**config.mk**
```make
export PLATFORM = ihp-sg13g2
export DESIGN_NAME = seg_scan_capture_flat
export DESIGN_NICKNAME = d
export VERILOG_FILES = /design/src/rtl/seg_pkg.sv /design/src/rtl/seg_scan_capture_if.sv /design/src/rtl/seg_pattern_decode.sv /design/src/rtl/seg_scan_capture.sv /design/src/flat_wrapper.sv
export SDC_FILE = /design/constraint.sdc
export NUM_CORES = 1
export LEC_CHECK = 0
export BUFFER_PORTS_ARGS = -buffer_cell sg13g2_buf_4
export CELL_PAD_IN_SITES_DETAIL_PLACEMENT = 0
export CELL_PAD_IN_SITES_GLOBAL_PLACEMENT = 1
export CORE_ASPECT_RATIO = 0.9
export CORE_MARGIN = 22
export CORE_UTILIZATION = 40
export CTS_CLUSTER_DIAMETER = 200
export DETAILED_ROUTE_END_ITERATION = 10
export PLACE_DENSITY_LB_ADDON = 0.15
export SLEW_MARGIN = 5
export SYNTH_ARGS = -nofsm -noshare
export SYNTH_HDL_FRONTEND = slang
export SYNTH_HIERARCHICAL = 1
export SYNTH_SLANG_ARGS = --single-unit
```
**constraint.sdc**
```tcl
create_clock -name clk -period 2.6 [get_ports clk]
set_input_delay 0.65 -clock clk [delete_from_list [all_inputs] [get_ports clk]]
set_output_delay 0.65 -clock clk [all_outputs]
set_load 0.05 [all_outputs]
```
**src/rtl/seg_pkg.sv**
```systemverilog
// Shared seven-segment definitions: segment bit positions, the hex pattern table
// and the capture FSM state encoding, used by both the encoder and readback sides.
package seg_pkg;

  localparam int SEG_A = 7;
  localparam int SEG_B = 6;
  localparam int SEG_C = 5;
  localparam int SEG_D = 4;
  localparam int SEG_E = 3;
  localparam int SEG_F = 2;
  localparam int SEG_G = 1;
  localparam int SEG_H = 0;

  // a..g patterns for nibbles 0..F; element 0 is the leftmost entry.
  localparam logic [0:15][6:0] SEG_TABLE = {
    7'h7E, 7'h30, 7'h6D, 7'h79, 7'h33, 7'h5B, 7'h5F, 7'h70,
    7'h7F, 7'h7B, 7'h77, 7'h1F, 7'h4E, 7'h3D, 7'h4F, 7'h47
  };

  typedef enum logic [1:0] {
    IDLE   = 2'd0,
    TRACK  = 2'd1,
    LOCKED = 2'd2
  } seg_state_e;

endpackage

```
**src/rtl/seg_scan_capture_if.sv**
```systemverilog
// Display-side and readback signals of seg_scan_capture.
// SEG_BLANK_DETECT_EN adds the per-digit blank flags.
interface seg_scan_capture_if #(
  parameter int DIGITS = 4
);
  logic [DIGITS-1:0]   an;
  logic [7:0]          abcdefgh;
  logic [4*DIGITS-1:0] hex_value;
  logic [DIGITS-1:0]   dp;
  logic                frame_valid;
  logic                seg_err;
`ifdef SEG_BLANK_DETECT_EN
  logic [DIGITS-1:0]   blank;

  modport master (output an, abcdefgh,
                  input  hex_value, dp, frame_valid, seg_err, blank);
  modport slave  (input  an, abcdefgh,
                  output hex_value, dp, frame_valid, seg_err, blank);
`else
  modport master (output an, abcdefgh,
                  input  hex_value, dp, frame_valid, seg_err);
  modport slave  (input  an, abcdefgh,
                  output hex_value, dp, frame_valid, seg_err);
`endif
endinterface

```
**src/rtl/seg_pattern_decode.sv**
```systemverilog
// Combinational a..g pattern to hex nibble decoder.
// With SEG_BLANK_DETECT_EN an all-dark pattern decodes as a valid blank digit.
module seg_pattern_decode
  import seg_pkg::*;
(
  input  logic [6:0] seg,
  output logic [3:0] nibble,
`ifdef SEG_BLANK_DETECT_EN
  output logic       blank,
`endif
  output logic       valid
);

  always_comb begin
    nibble = 4'h0;
    valid  = 1'b0;
    for (int k = 0; k < 16; k++) begin
      if (seg == SEG_TABLE[k]) begin
        nibble = 4'(k);
        valid  = 1'b1;
      end
    end
`ifdef SEG_BLANK_DETECT_EN
    blank = (seg == 7'h00);
    if (blank) valid = 1'b1;
`endif
  end

endmodule

```
**src/rtl/seg_scan_capture.sv**
```systemverilog
// Readback of a multiplexed seven-segment display: tracks each lit digit until it
// is stable, decodes it and emits a frame once every digit has been seen.
// Optional macro SEG_BLANK_DETECT_EN: accept all-dark digits and report them on blank.
//
// state  | meaning
// IDLE   | no valid digit select in the sample
// TRACK  | counting consecutive identical samples of one key
// LOCKED | key captured; holding until it changes
module seg_scan_capture
  import seg_pkg::*;
#(
  parameter int DIGITS         = 4,
  parameter int STABLE_CYCLES  = 4,
  parameter bit SEG_ACTIVE_LOW = 1'b0
) (
  input logic              clk,
  input logic              rst_n,
  seg_scan_capture_if.slave bus
);

  localparam logic [7:0]        STABLE_LIM = 8'(STABLE_CYCLES);
  localparam logic [DIGITS-1:0] ALL_SEEN   = '1;
  localparam int                KW         = DIGITS + 8;

  logic [DIGITS-1:0]   an_q;
  logic [7:0]          seg_q;
  logic [7:0]          seg_lvl;
  logic [6:0]          dec_in;
  logic [3:0]          dec_nib;
  logic                dec_valid;
  logic [KW-1:0]       key_now;
  logic [KW-1:0]       key_trk;
  logic                sel_ok;
  logic                do_cap;
  logic [DIGITS-1:0]   seen;
  logic [DIGITS-1:0]   seen_base;
  logic [7:0]          cnt;
  seg_state_e          state;
  logic [4*DIGITS-1:0] hex_r;
  logic [DIGITS-1:0]   dp_r;
  logic                frame_r;
  logic                err_r;
`ifdef SEG_BLANK_DETECT_EN
  logic                dec_blank;
  logic [DIGITS-1:0]   blank_r;
`endif

  always_ff @(posedge clk or negedge rst_n) begin
    if (!rst_n) begin
      an_q  <= '1;
      seg_q <= 8'h00;
    end else begin
      an_q  <= bus.an;
      seg_q <= bus.abcdefgh;
    end
  end

  assign seg_lvl = SEG_ACTIVE_LOW ? ~seg_q : seg_q;
  assign dec_in  = {seg_lvl[SEG_A], seg_lvl[SEG_B], seg_lvl[SEG_C], seg_lvl[SEG_D],
                    seg_lvl[SEG_E], seg_lvl[SEG_F], seg_lvl[SEG_G]};
  assign key_now = {an_q, seg_q};
  assign sel_ok  = $onehot(~an_q);

  seg_pattern_decode u_decode (
    .seg    (dec_in),
    .nibble (dec_nib),
`ifdef SEG_BLANK_DETECT_EN
    .blank  (dec_blank),
`endif
    .valid  (dec_valid)
  );

  // The sample that completes the stability run captures in the same edge that enters LOCKED.
  assign do_cap    = (state == TRACK) && sel_ok && (key_now == key_trk)
                     && ((cnt + 8'd1) == STABLE_LIM);
  // A full mask is cleared the cycle after it fills; a capture then starts the new mask.
  assign seen_base = (seen == ALL_SEEN) ? '0 : seen;

  always_ff @(posedge clk or negedge rst_n) begin
    if (!rst_n) begin
      state   <= IDLE;
      cnt     <= 8'd0;
      key_trk <= '0;
      seen    <= '0;
      hex_r   <= '0;
      dp_r    <= '0;
      frame_r <= 1'b0;
      err_r   <= 1'b0;
`ifdef SEG_BLANK_DETECT_EN
      blank_r <= '0;
`endif
    end else begin
      frame_r <= (seen == ALL_SEEN);
      err_r   <= do_cap && !dec_valid;
      seen    <= seen_base | ((do_cap && dec_valid) ? ~an_q : '0);

      if (do_cap && dec_valid) begin
        for (int i = 0; i < DIGITS; i++) begin
          if (!an_q[i]) begin
            hex_r[4*i +: 4] <= dec_nib;
            dp_r[i]         <= seg_lvl[SEG_H];
`ifdef SEG_BLANK_DETECT_EN
            blank_r[i]      <= dec_blank;
`endif
          end
        end
      end

      case (state)
        IDLE: begin
          if (sel_ok) begin
            state   <= TRACK;
            cnt     <= 8'd1;
            key_trk <= key_now;
          end else begin
            cnt <= 8'd0;
          end
        end
        TRACK: begin
          if (!sel_ok) begin
            state <= IDLE;
            cnt   <= 8'd0;
          end else if (key_now == key_trk) begin
            if (do_cap) begin
              state <= LOCKED;
              cnt   <= STABLE_LIM;
            end else begin
              cnt <= cnt + 8'd1;
            end
          end else begin
            cnt     <= 8'd1;
            key_trk <= key_now;
          end
        end
        LOCKED: begin
          if (!sel_ok) begin
            state <= IDLE;
            cnt   <= 8'd0;
          end else if (key_now != key_trk) begin
            state   <= TRACK;
            cnt     <= 8'd1;
            key_trk <= key_now;
          end
        end
        default: begin
          state <= IDLE;
          cnt   <= 8'd0;
        end
      endcase
    end
  end

  assign bus.hex_value   = hex_r;
  assign bus.dp          = dp_r;
  assign bus.frame_valid = frame_r;
  assign bus.seg_err     = err_r;
`ifdef SEG_BLANK_DETECT_EN
  assign bus.blank       = blank_r;
`endif

endmodule

```
**src/flat_wrapper.sv**
```systemverilog
// flat-port wrapper written by rule: the top's interface ports become plain ports
module seg_scan_capture_flat import seg_pkg::*;
#(
  parameter int DIGITS         = 4,
  parameter int STABLE_CYCLES  = 4,
  parameter bit SEG_ACTIVE_LOW = 1'b0
)
  (clk, rst_n, bus_an, bus_abcdefgh, bus_hex_value, bus_dp, bus_frame_valid, bus_seg_err);
  seg_scan_capture_if #(.DIGITS(DIGITS)) bus_i ();
  input logic clk;
  input logic rst_n;
  input wire logic [$bits(bus_i.an)-1:0] bus_an;
  input wire logic [$bits(bus_i.abcdefgh)-1:0] bus_abcdefgh;
  output wire logic [$bits(bus_i.hex_value)-1:0] bus_hex_value;
  output wire logic [$bits(bus_i.dp)-1:0] bus_dp;
  output wire logic [$bits(bus_i.frame_valid)-1:0] bus_frame_valid;
  output wire logic [$bits(bus_i.seg_err)-1:0] bus_seg_err;
  assign bus_i.an = bus_an;
  assign bus_i.abcdefgh = bus_abcdefgh;
  assign bus_hex_value = bus_i.hex_value;
  assign bus_dp = bus_i.dp;
  assign bus_frame_valid = bus_i.frame_valid;
  assign bus_seg_err = bus_i.seg_err;
  seg_scan_capture #(.DIGITS(DIGITS), .STABLE_CYCLES(STABLE_CYCLES), .SEG_ACTIVE_LOW(SEG_ACTIVE_LOW)) u_core (.clk(clk), .rst_n(rst_n), .bus(bus_i));
endmodule
```
**Word level (Yosys, flattened, before mapping)**

Index checks and enable logic that the tools add are counted.

- Bits of input ports: 14
- Register bits after elaboration: 60
- Word-level logic and storage cells: 124
- Output and inout bits: 22

- Muxes and demuxes: 53
- Bitwise logic cells: 6
- Eq/ne operators: 31
- Add/subtract/negate cells: 4
- Reduce and logical (&&, ||, !) cells: 14

Operator list:

| cell | count |
|---|---|
| $eq A7 B7 Y1 const B | 12 |
| $mux W4 | 16 |
| $mux W12 | 5 |
| $mux W8 | 5 |
| $pmux W12 S3 | 1 |
| $pmux W8 S3 | 1 |
| $eq A7 B6 Y1 const B | 3 |
| $mux W1 | 18 |
| $eq A12 B12 Y1 | 1 |
| $mux W2 | 6 |
| $ne A12 B12 Y1 | 1 |
| $ne A3 B3 Y1 const B | 3 |
| $add A8 B1 Y8 const B | 1 |
| $eq A8 B3 Y1 const B | 1 |
| $ne A2 B1 Y1 const B | 4 |
| $reduce_and A2 Y1 | 4 |
| $eq A7 B5 Y1 const B | 1 |
| $pmux W2 S3 | 1 |
| $reduce_and A6 Y1 | 1 |
| $logic_and A1 B1 Y1 | 5 |
| $add A1 B1 Y2 | 2 |
| $eq A4 B4 Y1 const B | 1 |
| $not A1 Y1 | 4 |
| $not A4 Y4 | 1 |
| other kinds (10) | 10 |

**Logic depth before layout (Yosys ltp)**

- Depth in word-level cells: 20
- Mapped depth: 9
- Gate-level depth less buffers: 6

**Cells and area by module**

The synthesis kept the hierarchy.

By module, submodules not included:

| module | instances | area an instance (um^2) | seq. area each (um^2) | cells an instance |
|---|---|---|---|---|
| seg_scan_capture | 1 | 5633.7 | 2939.3 | 308 |
| seg_pattern_decode | 1 | 613.3 | 0.0 | 57 |

**Worst setup path after synthesis**

OpenSTA, ideal clock, no wires.

- Kind: register to register
- Start point: register u_core.seg_q[2], in the netlist u_core/seg_lvl[2]
- End point: register u_core.dp_r[0], in the netlist u_core/bus.dp[0]
- Path slack: 1.173 ns
- Cell stages (with the launch flop): 7
- Period minus slack after synthesis: 1.427 ns
- Buffers on the path: 1
- Arrival time: 1.304 ns
- Setup time: 0.123 ns
- Required time: 2.477 ns
- Cells stage by stage: dfrbpq_1 > xnor2_1 > nand4_1 > nor4_2 > and4_1 > buf_8 > mux2_1

- Cells in the longest elaborated chain, start to end: 19
- Elaborated cells on any way between the ends: 37
- Those cells by class: 17 x eq/ne; 16 x mux; 4 x reduce/logical

Ends and longest elaborated chain:

| element | RTL line | source |
|---|---|---|
| start: declaration | seg_scan_capture.sv:26 | `logic [7:0] seg_q;` |
| start signal: assignment | seg_scan_capture.sv:54 | `seg_q <= bus.abcdefgh;` |
| $eq A7 B7 Y1 | seg_pattern_decode.sv:18 | `if (seg == SEG_TABLE[k]) begin` |
| $mux W1 (16 in series) | seg_pattern_decode.sv:18 |  |
| $logic_and A1 B1 Y1 (*) | seg_scan_capture.sv:97 | `if (do_cap && dec_valid) begin` |
| $reduce_and A2 Y1 (no source line) (*) | n/a |  |
| end signal: indexed assignment | seg_scan_capture.sv:101 | `dp_r[i] <= seg_lvl[SEG_H];` |
| end: declaration | seg_scan_capture.sv:40 | `logic [DIGITS-1:0] dp_r;` |

Mark *: on every way between the ends. The rest lies on a longest branch, timed or not.
A chain may end at the register's enable or synchronous reset.

**Final worst setup path**

- Start point: register u_core.an_q[1]
- End point: register u_core.hex_r[0], in the netlist u_core/bus.hex_value[0]

- Cells in the longest elaborated chain, start to end: 9
- Elaborated cells on any way between the ends: 10
- Those cells by class: 2 x add/sub; 2 x eq/ne; 1 x bitwise; 5 x reduce/logical

Ends and longest elaborated chain:

| element | RTL line | source |
|---|---|---|
| start: declaration | seg_scan_capture.sv:25 | `logic [DIGITS-1:0] an_q;` |
| start signal: assignment | seg_scan_capture.sv:53 | `an_q <= bus.an;` |
| $not A4 Y4 | seg_scan_capture.sv:62 | `assign sel_ok = $onehot(~an_q);` |
| $add A1 B1 Y2 (implied by the code) | seg_scan_capture.sv:62 |  |
| $add A3 B3 Y3 (implied by the code) | seg_scan_capture.sv:62 |  |
| $eq A3 B1 Y1 | seg_scan_capture.sv:62 |  |
| $logic_and A1 B1 Y1 | seg_scan_capture.sv:74 | `assign do_cap = (state == TRACK) && sel_ok && (key_now == key_trk)` |
| $logic_and A1 B1 Y1 (*) | seg_scan_capture.sv:74 |  |
| $logic_and A1 B1 Y1 (*) | seg_scan_capture.sv:75 | `&& ((cnt + 8'd1) == STABLE_LIM);` |
| $logic_and A1 B1 Y1 (*) | seg_scan_capture.sv:97 |  |
| $reduce_and A2 Y1 (no source line) (*) | n/a |  |
| end signal: indexed assignment | seg_scan_capture.sv:100 | `hex_r[4*i +: 4] <= dec_nib;` |
| end: declaration | seg_scan_capture.sv:39 | `logic [4*DIGITS-1:0] hex_r;` |

Marks and branches as above.

==> impl_metrics.csv <==
group,metric,value,unit
power_and_ir_drop,leakage,0.553,uW
route,drt_iter0_drc,93,
final_layout,final_common_cell,"dfrbpq_1",
hold_path,hold_path_startpoint,"u_core/seen[1]",
worst_setup_path,cp.arrival,1950,ps
hold_path,hp-class,"flip-flop to flip-flop",
run_status,status,"finished, violations left",
place,dp.cells,413,
global_routing,grt_pass1_wl,19900,um
sta,drv_slew,0,
global_routing,grt_antenna_before_repair,0,
sta,skew,4.71,ps
route,route.detailed.drc,0,
clock_network,clkLatencyLatePin,330,ps
final_layout,drive_gt1_frac,0.152,
synthesis,yosysTopAreaCell,"dfrbpq_1",
route,routed_wl,12300,um
sta,drv_fanout,1,
run,drv_cap,0,
power_and_ir_drop,pwr-share-clk,0.325,
sta,worst_slack,854,ps
power_and_ir_drop,power_frac_comb,0.085,
sta,fin_crit_sh,0.672,
synthesis,synthFlopType,"dfrbpq_1",
synthesis,synth-seq-area-share,0.471,
clock_network,cts.htree.levels,4,
final_layout,nets,446,
power_and_ir_drop,p_seq_frac,0.590,
final_layout,syn_to_final_growth,14.0,%
worst_setup_path,r2r_slack,850,ps
hold_path,hold-path-endpoint,"u_core/seen[1]",
run_status,violations,"max-fanout violations",
worst_setup_path,crit_fanout,8,
final_layout,final_cells,434,
die,core_area,0.0154,sq mm
clock_network,cts-root-buf,"buf_4",
power_and_ir_drop,power_density,320,mW/mm^2
worst_setup_path,crit-reg2reg-launch,"u_core/an_q[1]",
synthesis,syn_avg_cell_area,17.1,sq um
synthesis,synth_nets,379,
clock_network,cts_setup_buffers,0,
die,nWellTaps,0,
route,num_vias,2951,
sta,setup_violations,0,
synthesis,synth_area_leaders,"dfrbpq_1, nand4_1, mux2_1",
sta,slew_headroom,0.835,
place,place_ws,877,ps
sta,fmax,573,MHz
worst_setup_path,crit_required,2810,ps
global_routing,overflow,0,
place,portBuffers,35,
synthesis,syn_area,0.00625,sq mm
die,die-area,0.0286,sq mm
synthesis,syn_inst,365,
final_layout,multiInputGateArea,0.00286,sq mm
synthesis,ys_ff_latch,60,
place,dp_hpwl,9080,um
final_layout,final_cell_mix,"dfrbpq_1, nand4_1, buf_1",
sta,grt_setup_unrepaired,"no",
clock_network,postCtsResizedCells,0,
sta,finalHoldViolCount,0,
worst_setup_path,cp-end-kind,"flip-flop",
die,start_util,0.405,
route,ant_nets,0,
power_and_ir_drop,ir_worst_vdd,3.70,mV
clock_network,clk_pin_slew,30,ps
clock_network,cts_hold_buf,0,
synthesis,yosysWarnings,5,
sta,tightest_slew,414,ps
route,drt_pass1_iterations,5,
clock_network,cts-buffers-inserted,17,
hold_path,hold_depth,1,
sta,min_period,1750,ps
clock_network,clockBufferDepth,2,
power_and_ir_drop,intPower,1850,uW
synthesis,ys_types,38,
route,vias_per_cell,6.80,
die,ios,36,
worst_setup_path,critPathLaunchType,"flip-flop",
worst_setup_path,path_class,"flip-flop to flip-flop",
worst_setup_path,r2r-end,"u_core/bus.hex_value[0]",
global_routing,grt_usage,0.0614,
die,num_rows,31,
synthesis,yosys.area.top_type_share,0.471,
sta,final.setup.tns,0,ps
global_routing,grt_pass1_vias,3046,
final_layout,fillCellCount,937,
clock_network,clock-sinks,60,
power_and_ir_drop,p_sw,430,uW
die,die_h,163,um
final_layout,final-seq-area,0.00294,sq mm
power_and_ir_drop,power.share.switching,0.188,
clock_network,tritoncts,"built",
die,die_w,176,um
worst_setup_path,r2r_cells,5,
route,wire_per_inst,28.3,um
global_routing,grt_max_degree,17,
place,gp_congestion,0.501,
final_layout,antenna_cells,0,
==> synthesized netlist by cell type, drive strengths merged (6+ instances only) <==
master / count
and4: 8
inv: 21
buf: 27
nor3: 33
a21oi: 6
nand3: 17
nor2: 18
or4: 6
nand4: 53
a21o: 7
o21ai: 28
nor4: 8
xnor2: 11
mux2: 22
dfrbpq: 60
nand2: 16
==> through the flow <==
stage,hold WS (ps),util,area [sq um],power [uW]
2_1_floorplan,291,-,6250,1490
3_3_place_gp,302,0.435,6710,1550
3_5_place_dp,303,0.435,6710,1550
4_1_cts,312,0.462,7120,2300
5_1_grt,316,0.462,7120,2370
6_report,310,0.462,7120,2280
==> per-layer routing <==
metal | GRT usage | wire length (um) | up-vias
Metal3 | 0.101 | 5650 | 59
Metal2 | 0.150 | 6370 | 1362
Metal1 | - | - | 1528
Metal4 | 0 | 250 | 2
Metal5 | 0 | 2 | -
==> sequential cells by signal, indices dropped and copies added, names as in the netlist <==
name,flops
u_core/bus.hex_value,16
u_core/key_trk,12
u_core/cnt,8
u_core/seg_lvl,8
u_core/an_q,4
u_core/bus.dp,4
u_core/seen,4
u_core/state,2
u_core/bus.frame_valid,1
u_core/bus.seg_err,1
==> worst max-delay path, stage by stage, from the launching register on <==
cell and delay (ps):
dfrbpq_1 290, xor2_1 190, nand4_1 310, nor4_2 260
and4_1 370, mux2_1 210
==> worst max-delay path by stage <==
| stage | cells after the start | endpoint | slack, ps | startpoint |
|---|---|---|---|---|
| after floorplan | 6 | u_core/bus.dp[0] | 1170 | u_core/seg_lvl[2] |
| after global placement | 5 | u_core/bus.hex_value[12] | 880 | u_core/an_q[1] |
| after detailed placement | 5 | u_core/bus.hex_value[1] | 880 | u_core/an_q[1] |
| after CTS | 5 | u_core/bus.dp[0] | 870 | u_core/an_q[1] |
| after global routing | 5 | u_core/bus.hex_value[0] | 750 | u_core/an_q[1] |
| final | 5 | u_core/bus.hex_value[0] | 850 | u_core/an_q[1] |
==> power by group through the flow <==
stage / clock [uW] / combinational (uW) / sequential, uW
floorplan: 0 / 136 / 1350
global placement: 0 / 192 / 1360
detailed placement: 0 / 194 / 1360
CTS: 762 / 195 / 1350
global route: 800 / 217 / 1350
finish: 742 / 194 / 1350
==> kinds of logic (layout without fill, tap and decap cells) <==
logic type	count (synthesis)	after routing	synth area share
AO/OA/AOI/OAI	43	43	0.0694
AND/OR/NAND/NOR	177	177	0.289
XOR/XNOR	15	15	0.0349
multiplexers	22	22	0.0639
buffers and inverters	48	117	0.0723
flip-flops	60	60	0.471
==> layout make-up <==
class,count,area share
timing repair buffer,75,0.112
sequential,60,0.413
clock buffer,17,0.0550
inverter,21,0.0161
multi-input combinational,257,0.401
clock inverter,4,0.00306
No activity file was read; power rests on OpenSTA's default activity.
